**src/rtl/alu_pkg.sv**
```systemverilog
// Shared definitions for the ALU blocks: FSM state encoding and default datapath sizes.
package alu_pkg;

    typedef enum logic [1:0] {
        IDLE = 2'd0,
        BUSY = 2'd1,
        DONE = 2'd2
    } sub_state_t;

    localparam int unsigned DEF_WIDTH   = 32;
    localparam int unsigned DEF_SLICE_W = 8;

endpackage

```
**src/rtl/full_subtractor_1bit.sv**
```systemverilog
// One-bit full subtractor: Diff = A - B - Bin, Bout set when the bit underflows.
module full_subtractor_1bit (
    input  logic A,
    input  logic B,
    input  logic Bin,
    output logic Diff,
    output logic Bout
);

    assign Diff = A ^ B ^ Bin;
    assign Bout = (~A & B) | (~(A ^ B) & Bin);

endmodule

```
**src/rtl/serial_subtractor.sv**
```systemverilog
// Multi-cycle subtractor computing A - B - Bin one SLICE_W-bit slice per cycle, LSB first.
// Define SUB_STATUS_FLAGS_EN to add the Zero and Negative result flags.
module serial_subtractor
    import alu_pkg::*;
#(
    parameter int unsigned WIDTH   = DEF_WIDTH,
    parameter int unsigned SLICE_W = DEF_SLICE_W
) (
    input  logic             clk,
    input  logic             rst,
    input  logic             in_valid,
    output logic             in_ready,
    input  logic [WIDTH-1:0] A,
    input  logic [WIDTH-1:0] B,
    input  logic             Bin,
    output logic             out_valid,
    input  logic             out_ready,
    output logic [WIDTH-1:0] Diff,
    output logic             Bout,
`ifdef SUB_STATUS_FLAGS_EN
    output logic             Zero,
    output logic             Negative,
`endif
    output logic             Overflow
);

    localparam int unsigned NSLICE = WIDTH / SLICE_W;
    localparam int unsigned CNT_W  = (NSLICE > 1) ? $clog2(NSLICE) : 1;
    localparam logic [CNT_W-1:0] LAST_SLICE = CNT_W'(NSLICE - 1);

    if ((WIDTH % SLICE_W) != 0) begin : g_bad_cfg
        $error("serial_subtractor: WIDTH must be a multiple of SLICE_W");
    end

    sub_state_t       state_q, state_d;
    logic [CNT_W-1:0] cnt_q, cnt_d;
    logic             borrow_q, borrow_d;
    logic [WIDTH-1:0] a_q, a_d;
    logic [WIDTH-1:0] b_q, b_d;
    logic [WIDTH-1:0] diff_q, diff_d;
    logic             bout_q, bout_d;
    logic             ovf_q, ovf_d;
`ifdef SUB_STATUS_FLAGS_EN
    logic             zero_q, zero_d;
    logic             neg_q, neg_d;
`endif

    logic [SLICE_W-1:0] slice_a, slice_b, slice_diff;
    logic [SLICE_W:0]   bchain;
    int unsigned        base;

    always_comb begin
        base    = 32'(cnt_q) * SLICE_W;
        slice_a = a_q[base +: SLICE_W];
        slice_b = b_q[base +: SLICE_W];
    end

    // Ripple-borrow slice; the registered borrow carries between cycles.
    assign bchain[0] = borrow_q;
    for (genvar i = 0; i < SLICE_W; i++) begin : g_fs
        full_subtractor_1bit u_fs (
            .A    (slice_a[i]),
            .B    (slice_b[i]),
            .Bin  (bchain[i]),
            .Diff (slice_diff[i]),
            .Bout (bchain[i+1])
        );
    end

    always_comb begin
        state_d  = state_q;
        cnt_d    = cnt_q;
        borrow_d = borrow_q;
        a_d      = a_q;
        b_d      = b_q;
        diff_d   = diff_q;
        bout_d   = bout_q;
        ovf_d    = ovf_q;
`ifdef SUB_STATUS_FLAGS_EN
        zero_d   = zero_q;
        neg_d    = neg_q;
`endif
        unique case (state_q)
            IDLE: begin
                if (in_valid) begin
                    a_d      = A;
                    b_d      = B;
                    borrow_d = Bin;
                    cnt_d    = '0;
                    state_d  = BUSY;
                end
            end
            BUSY: begin
                diff_d[base +: SLICE_W] = slice_diff;
                borrow_d                = bchain[SLICE_W];
                if (cnt_q == LAST_SLICE) begin
                    cnt_d   = '0;
                    state_d = DONE;
                    bout_d  = bchain[SLICE_W];
                    ovf_d   = (a_q[WIDTH-1] ^ b_q[WIDTH-1]) & (diff_d[WIDTH-1] ^ a_q[WIDTH-1]);
`ifdef SUB_STATUS_FLAGS_EN
                    zero_d  = (diff_d == '0);
                    neg_d   = diff_d[WIDTH-1];
`endif
                end else begin
                    cnt_d = cnt_q + 1'b1;
                end
            end
            DONE: begin
                if (out_ready) begin
                    state_d = IDLE;
                end
            end
            default: state_d = IDLE;
        endcase
    end

    always_ff @(posedge clk) begin
        if (rst) begin
            state_q  <= IDLE;
            cnt_q    <= '0;
            borrow_q <= 1'b0;
            a_q      <= '0;
            b_q      <= '0;
            diff_q   <= '0;
            bout_q   <= 1'b0;
            ovf_q    <= 1'b0;
`ifdef SUB_STATUS_FLAGS_EN
            zero_q   <= 1'b0;
            neg_q    <= 1'b0;
`endif
        end else begin
            state_q  <= state_d;
            cnt_q    <= cnt_d;
            borrow_q <= borrow_d;
            a_q      <= a_d;
            b_q      <= b_d;
            diff_q   <= diff_d;
            bout_q   <= bout_d;
            ovf_q    <= ovf_d;
`ifdef SUB_STATUS_FLAGS_EN
            zero_q   <= zero_d;
            neg_q    <= neg_d;
`endif
        end
    end

    assign in_ready  = (state_q == IDLE);
    assign out_valid = (state_q == DONE);
    assign Diff      = diff_q;
    assign Bout      = bout_q;
    assign Overflow  = ovf_q;
`ifdef SUB_STATUS_FLAGS_EN
    assign Zero      = zero_q;
    assign Negative  = neg_q;
`endif

endmodule

```
**config.mk**
```make
export PLATFORM = asap7
export DESIGN_NAME = serial_subtractor
export DESIGN_NICKNAME = d
export VERILOG_FILES = /design/src/rtl/alu_pkg.sv /design/src/rtl/full_subtractor_1bit.sv /design/src/rtl/serial_subtractor.sv
export SDC_FILE = /design/constraint.sdc
export NUM_CORES = 1
export LEC_CHECK = 0
export BUFFER_PORTS_ARGS = -buffer_cell BUFx2_ASAP7_75t_R
export CELL_PAD_IN_SITES_DETAIL_PLACEMENT = 1
export CELL_PAD_IN_SITES_GLOBAL_PLACEMENT = 2
export CORE_AREA = 2.5 2.5 16.1 16.3
export CORNER = TC
export CTS_CLUSTER_SIZE = 28
export DETAILED_ROUTE_END_ITERATION = 6
export DIE_AREA = 0 0 18.6 18.8
export PLACE_DENSITY = 0.93
export SLEW_MARGIN = 10
export SYNTH_ARGS = -nofsm -noshare
export SYNTH_HDL_FRONTEND = slang
export SYNTH_SLANG_ARGS = --single-unit
export TNS_END_PERCENT = 50
```
**constraint.sdc**
```tcl
# times in ps, capacitances in fF
create_clock -name clk -period 1178 [get_ports clk]
set_input_delay 58.9 -clock clk [delete_from_list [all_inputs] [get_ports clk]]
set_output_delay 58.9 -clock clk [all_outputs]
set_load 1 [all_outputs]
```
Word-level counts from Yosys, hierarchy flattened
Index checks and enable logic that the tools add are counted.
{"block": "classes", "n_eq_ne": 6, "reduce_logical": 6, "n_addsub": 2, "n_shift": 4, "muxes": 10, "bitwise": 59}
{"operator": "$shiftx 32x6->8", "count": 2}
{"operator": "$neg 5->34", "count": 1}
{"operator": "$shift 8x34->32 const A", "count": 1}
{"operator": "$shiftx 8x34->32", "count": 1}
{"operator": "$bwmux 32", "count": 1}
{"operator": "$xor 1x1->1", "count": 18}
{"operator": "$and 1x1->1", "count": 17}
{"operator": "$not 1->1", "count": 16}
{"operator": "$mux 2", "count": 5}
{"operator": "$or 1x1->1", "count": 8}
{"operator": "$pmux 2 s3", "count": 1}
{"operator": "$reduce_and 2->1", "count": 3}
{"operator": "$eq 2x2->1 const B", "count": 2}
{"operator": "$ne 2x2->1 const B", "count": 2}
{"operator": "$pmux 2 s2", "count": 1}
{"operator": "$reduce_and 3->1", "count": 1}
{"operator": "$add 2x1->2 const B", "count": 1}
{"operator": "$eq 2x1->1 const B", "count": 1}
{"operator": "$logic_not 2->1", "count": 1}
{"operator": "$ne 2x1->1 const B", "count": 1}
{"operator": "$pmux 1 s2", "count": 1}
{"operator": "$reduce_bool 2->1", "count": 1}
{"operator": "$mux 1", "count": 1}
{"block": "word_totals", "input_bits": 69, "output_inout_bits": 36, "regBits": 103}

Longest topological paths before layout
Gate-level depths: netlist of run 1.
{"block": "logic_depth", "word_depth": 22, "mapped_depth": 24, "depth_no_buf": 22}

Hierarchy
A second synthesis of run 1 with hierarchy kept.
{"block": "unflattened", "cells_unflattened": 554, "hier_area_um2": 70.348}
{"mod": "serial_subtractor", "seq_area_each_um2": 30.035, "cells_each": 530, "area_each_um2": 67.549, "instances": 1}
{"mod": "full_subtractor_1bit", "seq_area_each_um2": 0.000, "cells_each": 3, "area_each_um2": 0.350, "instances": 8}

Least setup slack after synthesis of run 1
No wires, ideal clock.
{"block": "synth_timing", "kind": "register to register", "startpoint": "register cnt_q[1]", "endpoint": "register ovf_q (netlist: Overflow)", "stages_incl_launch_ff": 24, "arrival_time_ps": 611.3, "slack_ps": 546.1, "setup_time_ps": 20.6, "cell_sequence": "DFFHQNx1 -> BUFx3 -> BUFx2 -> INVx2 -> AO21x1 -> OA21x2 -> FAx1 -> INVx1 -> FAx1 -> INVx1 -> FAx1 -> INVx1 -> FAx1 -> INVx1 -> FAx1 -> INVx1 -> FAx1 -> INVx1 -> FAx1 -> INVx1 -> FAx1 -> INVx1 -> OR5x1 -> AND4x1"}
{"block": "synth_between", "elab_chain_cells": 22, "elab_cells_between_ends": 61}
{"element": "from (decl)", "line_no": "serial_subtractor.sv:36", "rtl": "logic [CNT_W-1:0] cnt_q, cnt_d;"}
{"element": "from (signal assigned)", "line_no": "serial_subtractor.sv:134", "rtl": "cnt_q <= cnt_d;"}
{"element": "$shiftx 32x6->8, on equally long branches", "line_no": "serial_subtractor.sv:54, serial_subtractor.sv:55"}
{"element": "$xor 1x1->1", "line_no": "full_subtractor_1bit.sv:10, full_subtractor_1bit.sv:11"}
{"element": "$not 1->1", "line_no": "full_subtractor_1bit.sv:11", "rtl": "assign Bout = (~A & B) | (~(A ^ B) & Bin);"}
{"element": "$and 1x1->1", "line_no": "full_subtractor_1bit.sv:11"}
{"element": "$or 1x1->1", "line_no": "full_subtractor_1bit.sv:11"}
{"element": "$and 1x1->1", "line_no": "full_subtractor_1bit.sv:11"}
{"element": "$or 1x1->1", "line_no": "full_subtractor_1bit.sv:11"}
{"element": "$and 1x1->1", "line_no": "full_subtractor_1bit.sv:11"}
{"element": "[6 not listed]"}
{"element": "$or 1x1->1", "line_no": "full_subtractor_1bit.sv:11"}
{"element": "$and 1x1->1", "line_no": "full_subtractor_1bit.sv:11"}
{"element": "$or 1x1->1", "line_no": "full_subtractor_1bit.sv:11"}
{"element": "$xor 1x1->1", "line_no": "full_subtractor_1bit.sv:10", "rtl": "assign Diff = A ^ B ^ Bin;"}
{"element": "$shiftx 8x34->32", "line_no": "serial_subtractor.sv:94", "rtl": "diff_d[base +: SLICE_W] = slice_diff;"}
{"element": "$bwmux 32", "line_no": "serial_subtractor.sv:94"}
{"element": "$xor 1x1->1", "line_no": "serial_subtractor.sv:100", "rtl": "ovf_d = (a_q[WIDTH-1] ^ b_q[WIDTH-1]) & (diff_d[WIDTH-1] ^ a_q[WIDTH-1]);"}
{"element": "$and 1x1->1", "line_no": "serial_subtractor.sv:100"}
{"element": "to (signal assigned)", "line_no": "serial_subtractor.sv:140", "rtl": "ovf_q <= ovf_d;"}
{"element": "to (decl)", "line_no": "serial_subtractor.sv:42", "rtl": "logic ovf_q, ovf_d;"}
Parallel ways exist; a longest one is shown, timed or not.
A chain may end at the register's enable or synchronous reset.

Final worst setup path of run 1
Ends and elaborated chain as after synthesis.

==> impl_metrics.toml, run 1 <==
[cells_and_area]
fin_area_um2 = 79.0
instances_no_fill = 721
antenna_cells = 0
drive_above_1_share = 0.433
final_nets = 694
nFillCells = 1171
area_delta_synth_final_pct = 11.7

[power_and_ir_drop]
pwr-share-seq = 0.518
switching_share = 0.303
pwr-share-comb = 0.236
pwr-share-clk = 0.246
internal-power_mw = 0.158
ir_drop_mv = 0.731
p_leak_nw = 67.4
p_switching_mw = 0.0688
powerDensity_mw_per_mm2 = 2870

[placement]
dpl_cell_area_um2 = 76.7
hpwl_um = 1270
gp_congestion = 0.543
io_buffers = 104
dp_cells = 704

[clock_tree]
htree_levels = 3
postCtsSetupRepairBufs = 0
cts_root_buf = "BUFx4"
clk_latency_ps = 68
clk_pin_slew_ps = 29
clk_path_buf_depth = 2
cts_hold_buf = 0
post_cts_resized = 0
cts_tree = "built"
numCtsBuffers = 9
cts.sinks = 103

[route]
drc = 0
wl_um = 1650
vias = 4835
wire_per_inst_um = 2.28
first_pass_iters = 4
ant_nets = 0
top_layer = "M6"
wl_m4_um = 214
viasPerCell = 6.71
wl_m2_um = 650
initialDrtViolationCount = 191
wl_m3_um = 688

[setup_path]
critical_path_arrival_ps = 778
path_max_fanout = 54
cp-end-kind = "flip-flop"
cpPeakStageDelay_ps = 101
critPathSlowestCell = "FAx1"
crit_type = "reg -> reg"
critPathRequiredTime_ps = 1232
cp-start-kind = "flip-flop"
crit_chain = "BUFx3 -> NOR2x1 -> AO21x1 -> AO21x1 -> FAx1 -> INVx1 -> FAx1 -> INVx1 -> FAx1 -> INVx1 -> FAx1 -> INVx1 -> FAx1 -> INVx1 -> FAx1 -> INVx1 -> FAx1 -> INVx1 -> FAx1 -> INVx1 -> OR5x1 -> AND4x1"

[outcome]
status = "completed"

[floorplan]
start_util = 0.387
dieArea_um2 = 350
die_width_um = 18.6
row_count = 50
core_area_um2 = 183
die_y_um = 18.8
io_pins = 105

[timing]
final.setup.tns_ps = 0
max_slew_margin = 0.347
post-route-period-util = 0.614
worst_slew_pin_slew_ps = 209
rsz0062_at_grt = "no"
finalHoldViolCount = 0
setup_viol = 0
clock_skew_ps = 5.54
finalMaxSlewViolations = 0
hold_ws_ps = 5.19
layout_min_cycle_time_ps = 724
fmaxAchievable_mhz = 1380

[grt]
grt_first_pass_wirelength_um = 2520
grt_pass1_vias = 4663
grt_max_degree = 101
grt_use_total = 0.0569
grt-ovfl-total = 0

[yosys]
synth_area_per_cell_um2 = 0.130
ys_ff_latch = 103
synth_nets = 621
ys_seq_area_frac = 0.424
netlist_area_um2 = 70.8
ys_types = 27
synth_cells = 544
yosysWarnings = 1

[worst_hold_path]
hold_class = "in -> reg"

[run]
cap_viol_max_count = 0
-- cells in the mapped netlist (all sizes together) --
library cell	instances	area, µm²
OA211	113	13.2
DFFHQN	103	30.0
NAND2	95	8.37
INV	80	3.54
AO21	47	4.11
BUF	47	4.87
AND2	12	1.11
OA21	11	1.12
NOR2	9	0.787
FA	8	1.63
OR3	4	0.350
OR2	3	0.262
AND3	2	0.175
AOI21	2	0.233
OR4	2	0.204
OR5	2	0.233
AND4	1	0.102
AOI211	1	0.175
OAI21	1	0.117
OAI22	1	0.146
-- power groups by stage --
stage          combinational [mW]  clock, mW  sequential (mW)
3_5_place_dp               0.0536          0            0.122
4_1_cts                    0.0538     0.0565            0.118
6_report                   0.0537     0.0558            0.118
3_3_place_gp               0.0526          0            0.122
2_1_floorplan              0.0449          0            0.121
5_1_grt                    0.0572     0.0592            0.118
-- area by class of cell --
cell class / count / area (µm²) / share of cell area
tap: 100 / 2.92 / 0.0369
sequential: 103 / 30.0 / 0.380
multi-input combinational: 314 / 32.3 / 0.409
clock inverter: 5 / 0.700 / 0.00886
clock buffer: 10 / 1.12 / 0.0142
inverter: 80 / 3.56 / 0.0450
timing repair buffer: 109 / 8.37 / 0.106
-- stage by stage --
stage                     power [mW]  utilization  setup slack, ps
final                          0.227        0.432              454
after global routing           0.234        0.432              406
after CTS                      0.228        0.429              447
after detailed placement       0.176        0.419              447
after global placement         0.175        0.419              466
after floorplan                0.166            -              546
-- layer usage --
| layer | global-route usage | vias to the layer above |
|---|---|---|
| M1 | - | 1946 |
| M2 | 0.122 | 2592 |
| M3 | 0.0987 | 237 |
| M4 | 0.0387 | 56 |
| M5 | 0.0227 | 4 |
| M6 | 0 | 0 |
| M7 | 0 | - |
-- layout by cell type, fill, tap and decap left out, types with 2 or more instances in the layout --
| cell type | n |
|---|---|
| OA21x2 | 11 |
| BUFx12f | 2 |
| OR4x1 | 2 |
| NAND2x1 | 94 |
| AOI21x1 | 2 |
| OA211x2 | 113 |
| OR2x2 | 3 |
| INVx2 | 4 |
| OR3x1 | 4 |
| BUFx3 | 3 |
| FAx1 | 8 |
| NOR2x1 | 9 |
| BUFx4 | 9 |
| INVx6 | 2 |
| AND3x1 | 2 |
| INVx3 | 2 |
| AO21x1 | 47 |
| OR5x1 | 2 |
| AND2x2 | 11 |
| DFFHQNx1 | 102 |
| BUFx2 | 104 |
| INVx1 | 76 |
-- final timing paths --
path	slack, ps	cells past startpoint	start	to
setup / recovery	454	22	cnt_q[1]	Overflow
hold / removal	5	2	rst	cnt_q[1]
setup reg to reg	454	22	cnt_q[1]	Overflow
hold reg to reg	69	2	Overflow	Overflow
-- registers in the layout, indices dropped and copies added (netlist names) --
signal    flops
Diff         32
a_q          32
b_q          32
cnt_q         2
state_q       2
Bout          1
Overflow      1
borrow_q      1
-- worst max-delay path, delay by kind of cell, from the launching register on --
kind            cells  cell delay, ps
fa+ha+maj           8             258
buf+inv             9             221
simple gates        3              87
flops               1              80
compound gates      2              51
-- cell families (layout without fill, tap and decap cells) --
group                    count (synthesis)  in the layout  share of synthesized area
AO/OA/AOI/OAI                          176            176                      0.270
adder cells (fa/ha/maj)                  8              8                     0.0231
buffers and inverters                  127            204                      0.119
flip-flops                             103            103                      0.424
AND/OR/NAND/NOR                        130            130                      0.164
Power figures use the tool's default switching activity.
==> run 2: changes to the inputs <==
--- a/config.mk
+++ b/config.mk
@@ -5,15 +5,16 @@
 export SDC_FILE = /design/constraint.sdc
 export NUM_CORES = 1
 export LEC_CHECK = 0
+export ABC_AREA = 1
 export BUFFER_PORTS_ARGS = -buffer_cell BUFx2_ASAP7_75t_R
 export CELL_PAD_IN_SITES_DETAIL_PLACEMENT = 1
 export CELL_PAD_IN_SITES_GLOBAL_PLACEMENT = 2
-export CORE_AREA = 2.5 2.5 16.1 16.3
+export CORE_AREA = 2.5 2.5 16.7 16.9
 export CORNER = TC
 export CTS_CLUSTER_SIZE = 28
 export DETAILED_ROUTE_END_ITERATION = 6
-export DIE_AREA = 0 0 18.6 18.8
-export PLACE_DENSITY = 0.93
+export DIE_AREA = 0 0 19.2 19.4
+export PLACE_DENSITY = 0.88
 export SLEW_MARGIN = 10
 export SYNTH_ARGS = -nofsm -noshare
 export SYNTH_HDL_FRONTEND = slang
==> constraint.sdc (replaced) <==
# times in ps, capacitances in fF
create_clock -name clk -period 670 [get_ports clk]
set_input_delay 33.5 -clock clk [delete_from_list [all_inputs] [get_ports clk]]
set_output_delay 33.5 -clock clk [all_outputs]
set_load 1 [all_outputs]
==> impl_metrics.toml, run 2 <==
[outcome]
status = "completed"

[timing]
final.setup.tns_ps = 0
fmaxAchievable_mhz = 1600
post-route-period-util = 0.935
setup_viol = 0
rsz0062_at_grt = "no"
finalHoldViolCount = 0
hold_ws_ps = 2.28
clock_skew_ps = 6.18
max_slew_margin = 0.283
fin_ws_ps = 43.9
finalMaxSlewViolations = 0
layout_min_cycle_time_ps = 626
worst_slew_pin_slew_ps = 229

[grt]
grt_first_pass_wirelength_um = 2800
grt_max_degree = 88
grt_use_total = 0.0589
grt-ovfl-total = 0
grt_pass1_vias = 5252

[power_and_ir_drop]
pwr-share-clk = 0.301
powerDensity_mw_per_mm2 = 4880
p_switching_mw = 0.132
total_power_mw = 0.453
pwr-share-comb = 0.242
p_leak_nw = 80.5
ir_drop_mv = 1.69
switching_share = 0.290
pwr-share-seq = 0.456
internal-power_mw = 0.322

[clock_tree]
htree_levels = 3
cts_root_buf = "BUFx4"
cts.sinks = 103
clk_path_buf_depth = 2
cts_tree = "built"
clk_pin_slew_ps = 32
numCtsBuffers = 9
clk_latency_ps = 70
postCtsSetupRepairBufs = 0

[cells_and_area]
most-common-layout-cells = "219 x BUFx2, 102 x DFFHQNx1, 69 x OAI21x1, 69 x AOI21x1, 63 x INVx1"
final_nets = 812
area_delta_synth_final_pct = 27.1
drive_above_1_share = 0.446
antenna_cells = 0
layout_commonest_cell = "BUFx2"

[yosys]
yosysMostFrequentCell = "DFFHQNx1"
ys_ff_latch = 103
yosys-top-cells-area = "DFFHQNx1 41%, AOI21x1 11%, OAI21x1 11%"
synthFlopType = "DFFHQNx1"
synth_nets = 612
synth_top_cell_area_share = 0.411
synth_area_per_cell_um2 = 0.137
synthTopCellsByCount = "103 x DFFHQNx1, 69 x AOI21x1, 69 x OAI21x1"
synth_cells = 535
yosysWarnings = 1
ys_types = 25
synth-async-reset-ratio = 0
synth_area_leader_cell = "DFFHQNx1"
ys_seq_area_frac = 0.411
netlist_area_um2 = 73.1

[route]
ant_nets = 0
wire_per_inst_um = 2.20
drc = 0
initialDrtViolationCount = 149
viasPerCell = 6.36
vias = 5365
first_pass_iters = 6
wl_um = 1860

[setup_path]
cp-start-kind = "flip-flop"
critPathLaunch = "cnt_q[0]"
path_max_fanout = 15
crit_type = "reg -> reg"
cpMostUsedCell = "FAx1"
cpPeakStageDelay_ps = 89
critPathSlowestCell = "DFFHQNx2"
r2r_start = "cnt_q[0]"
r2r_end = "Diff[31]"
cp-end-kind = "flip-flop"
crit_chain = "BUFx3 -> NAND2x1 -> BUFx3 -> OA22x2 -> NAND2x1 -> FAx1 -> INVx1 -> FAx1 -> INVx1 -> FAx1 -> INVx1 -> FAx1 -> INVx1 -> FAx1 -> INVx1 -> FAx1 -> INVx1 -> FAx1 -> BUFx3 -> OR3x1 -> OAI21x1 -> AOI21x1"
endpoint = "Diff[31]"
critical_path_arrival_ps = 690
r2r_slack_ps = 44
critPathRequiredTime_ps = 734
reg2reg_depth = 22

[floorplan]
die_width_um = 19.2
die_y_um = 19.4
dieArea_um2 = 372
start_util = 0.368
core_area_um2 = 199
row_count = 52
io_pins = 105

[placement]
hpwl_um = 1410
io_buffers = 104
gp_congestion = 0.534
dpl_worst_slack_ps = 30.7

[run]
cap_viol_max_count = 0

[worst_hold_path]
hold_class = "in -> reg"
## run 2: changes by cell type after synthesis, moves of 16 or more
cell,change
OA211x2,-113
NAND2x1,-83
OAI21x1,+68
AOI21x1,+67
AO21x1,-43
OA21x2,+40
AND3x1,+32
BUFx3,+16
## run 2: metrics by stage
stage                     utilization  instances  cell area, µm²
after floorplan                     -        535            73.1
after global placement          0.408        711            81.0
after detailed placement        0.408        711            81.0
after CTS                       0.452        813            89.8
after global routing            0.467        844            92.8
final                           0.467        844            92.8
## run 2: cells by family (layout without fill, tap and decap cells)
family	after synthesis	in the layout	synth area share
AOI/OAI and AO/OA	222	222	0.357
buffers and inverters	110	315	0.0934
DFF	103	103	0.411
and+or+nand+nor	92	92	0.116
adders and majority gates	8	8	0.0224
## run 2: layout make-up
cell class | instances | area [µm²]
Sequential cell | 103 | 30.0
Inverter | 67 | 3.05
Clock inverter | 1 | 0.0729
Tap cell | 104 | 3.03
Timing Repair Buffer | 232 | 17.9
Multi-Input combinational cell | 322 | 36.2
Clock buffer | 15 | 2.52
Fill cell | 1338 | 106
## run 2: worst max-delay path, delay by kind of cell, from the launching register on
kind            cells  cell delay, ps
buf+inv             9             205
fa+ha+maj           7             194
flops               1              89
simple gates        3              68
compound gates      3              61
## run 2: timing repair
item | in CTS | in global routing
setup endpoints to repair | 0 | 2
hold buffers | 86 | 29
endpoints found under the hold margin | 72 | 29
resized for setup | 0 | 1
## run 2: metal layers
metal | share of wire | GRT usage | wire length (µm)
M3 | 0.48 | 0.116 | 897
M5 | 0.047 | 0.0189 | 88
M6 | 0 | 0 | 0
M4 | 0.089 | 0.0307 | 165
M7 | 0 | 0 | 0
M2 | 0.38 | 0.122 | 708
## run 2: worst min path at each step
stage	start	end	slack, ps	cells past startpoint
after floorplan	B[19]	b_q[19]	40	2
after global placement	a_q[14]	a_q[14]	53	1
after detailed placement	b_q[13]	b_q[13]	53	1
after CTS	A[3]	a_q[3]	0.02	4
after global routing	A[31]	a_q[31]	0.07	4
final	B[20]	b_q[20]	2	4
## run 2: power groups by stage
stage	Sequential [mW]	Clock, mW	Combinational [mW]
after global routing	0.208	0.144	0.116
after CTS	0.207	0.138	0.105
after global placement	0.215	0	0.0948
after floorplan	0.212	0	0.0737
final	0.207	0.137	0.110
after detailed placement	0.215	0	0.0963
==> run 3: changes to the inputs <==
--- a/config.mk
+++ b/config.mk
@@ -9,12 +9,12 @@
 export BUFFER_PORTS_ARGS = -buffer_cell BUFx2_ASAP7_75t_R
 export CELL_PAD_IN_SITES_DETAIL_PLACEMENT = 1
 export CELL_PAD_IN_SITES_GLOBAL_PLACEMENT = 2
-export CORE_AREA = 2.5 2.5 16.7 16.9
+export CORE_AREA = 2.5 2.5 18.3 18.5
 export CORNER = TC
 export CTS_CLUSTER_SIZE = 28
 export DETAILED_ROUTE_END_ITERATION = 6
-export DIE_AREA = 0 0 19.2 19.4
-export PLACE_DENSITY = 0.88
+export DIE_AREA = 0 0 20.8 21
+export PLACE_DENSITY = 0.75
 export SLEW_MARGIN = 10
 export SYNTH_ARGS = -nofsm -noshare
 export SYNTH_HDL_FRONTEND = slang
==> impl_metrics.toml, run 3 (same netlist as run 2, synthesis figures left out) <==
[outcome]
status = "completed"

[route]
wire_per_inst_um = 2.22
viasPerCell = 6.27
wl_um = 1860
ant_nets = 0
drc = 0
first_pass_iters = 2
initialDrtViolationCount = 98
vias = 5265

[cells_and_area]
nFillCells = 1466
layout_commonest_cell = "BUFx2"
area_delta_synth_final_pct = 23.9
most-common-layout-cells = "207 x BUFx2, 103 x DFFHQNx1, 69 x OAI21x1, 69 x AOI21x1, 63 x INVx1"
drive_above_1_share = 0.432
final_nets = 796
antenna_cells = 0

[timing]
worst_slew_pin_slew_ps = 271
clock_skew_ps = 4.47
max_slew_margin = 0.154
final.setup.tns_ps = 0
hold_ws_ps = 2.64
finalHoldViolCount = 0
layout_min_cycle_time_ps = 630
post-route-period-util = 0.940
finalMaxSlewViolations = 0
setup_viol = 0
fmaxAchievable_mhz = 1590
fin_ws_ps = 39.9
rsz0062_at_grt = "no"

[run]
cap_viol_max_count = 0

[setup_path]
cpMostUsedCell = "FAx1"
crit_type = "reg -> reg"
path_max_fanout = 14
cp-start-kind = "flip-flop"
cpPeakStageDelay_ps = 65
critical_path_arrival_ps = 694
crit_chain = "BUFx3 -> NOR2x2 -> AOI22x1 -> AND3x1 -> FAx1 -> INVx1 -> FAx1 -> INVx1 -> FAx1 -> INVx1 -> FAx1 -> INVx1 -> FAx1 -> INVx1 -> FAx1 -> INVx1 -> FAx1 -> INVx1 -> FAx1 -> BUFx3 -> OR3x1 -> OAI21x1 -> AOI21x1"
cp-end-kind = "flip-flop"
critPathSlowestCell = "DFFHQNx1"
critPathRequiredTime_ps = 734

[grt]
grt_use_total = 0.0503
grt_first_pass_wirelength_um = 2790
grt_pass1_vias = 5167
grt-ovfl-total = 0
grt_max_degree = 74

[power_and_ir_drop]
ir_drop_mv = 1.11
internal-power_mw = 0.292
p_leak_nw = 76.5
switching_share = 0.303
pwr-share-clk = 0.255
p_switching_mw = 0.127
powerDensity_mw_per_mm2 = 4630
pwr-share-seq = 0.493
pwr-share-comb = 0.252

[clock_tree]
clk_pin_slew_ps = 28
cts_tree = "built"
numCtsBuffers = 9
cts_root_buf = "BUFx4"
cts.sinks = 103
clk_latency_ps = 67
htree_levels = 3
postCtsSetupRepairBufs = 0
clk_path_buf_depth = 2
post_cts_resized = 0

[worst_hold_path]
hold_class = "in -> reg"

[floorplan]
die_width_um = 20.8
io_pins = 105
dieArea_um2 = 437
die_y_um = 21
row_count = 58
start_util = 0.297
core_area_um2 = 246

[placement]
gp_congestion = 0.524
hpwl_um = 1440
dpl_worst_slack_ps = 42.0
io_buffers = 104
==> run 3: repair_timing <==
action | CTS | global route
hold endpoints to repair | 72 | 30
hold buffers | 71 | 30
endpoints found under the setup margin | 0 | 0
==> run 3: path summary, 6_finish.rpt <==
kind              slack (ps)  startpoint  endpoint  depth (start not counted)
setup / recovery          40    cnt_q[0]  Diff[31]                         23
hold / removal             3        A[0]    a_q[0]                          4
setup reg to reg          40    cnt_q[0]  Diff[31]                         23
hold reg to reg           52     b_q[28]   b_q[28]                          1
==> run 3: metrics by stage <==
step | std cells | cell area (µm²) | utilization | total power [mW]
3_5_place_dp | 723 | 81.3 | 0.330 | 0.311
3_3_place_gp | 723 | 81.3 | 0.330 | 0.310
6_report | 840 | 90.5 | 0.368 | 0.419
5_1_grt | 840 | 90.5 | 0.368 | 0.434
2_1_floorplan | 535 | 73.1 | - | 0.286
4_1_cts | 810 | 88.3 | 0.359 | 0.420
==> run 3: per-layer routing <==
metal / vias to the layer above / wire [µm] / global-route usage
M6: 0 / 0 / 0
M3: 171 / 879 / 0.0990
M7: - / 0 / 0
M2: 2844 / 756 / 0.106
M1: 2155 / - / -
M4: 93 / 121 / 0.0210
M5: 2 / 103 / 0.0192
==> run 3: power groups by stage <==
stage                     logic, mW  clock network, mW  registers (mW)
after floorplan              0.0737                  0           0.212
after global placement       0.0959                  0           0.214
after detailed placement     0.0967                  0           0.214
after CTS                     0.104              0.109           0.207
after global routing          0.112              0.115           0.207
final                         0.106              0.107           0.206
==> run 3: cell type report <==
class | instances | area [µm²] | area share
clock buffer | 15 | 1.79 | 0.0198
clock inverter | 1 | 0.0729 | 0.000805
inverter | 67 | 3.06 | 0.0338
tap | 116 | 3.38 | 0.0374
timing repair buffer | 216 | 16.0 | 0.176
sequential | 103 | 30.0 | 0.332
multi-input combinational | 322 | 36.2 | 0.400
==> run 3: worst max-delay path, delay by kind of cell (launching register included) <==
kind            cells  cell delay (ps)
fa+ha+maj           8              214
buf+inv             9              189
simple gates        3              101
flops               1               65
compound gates      3               53
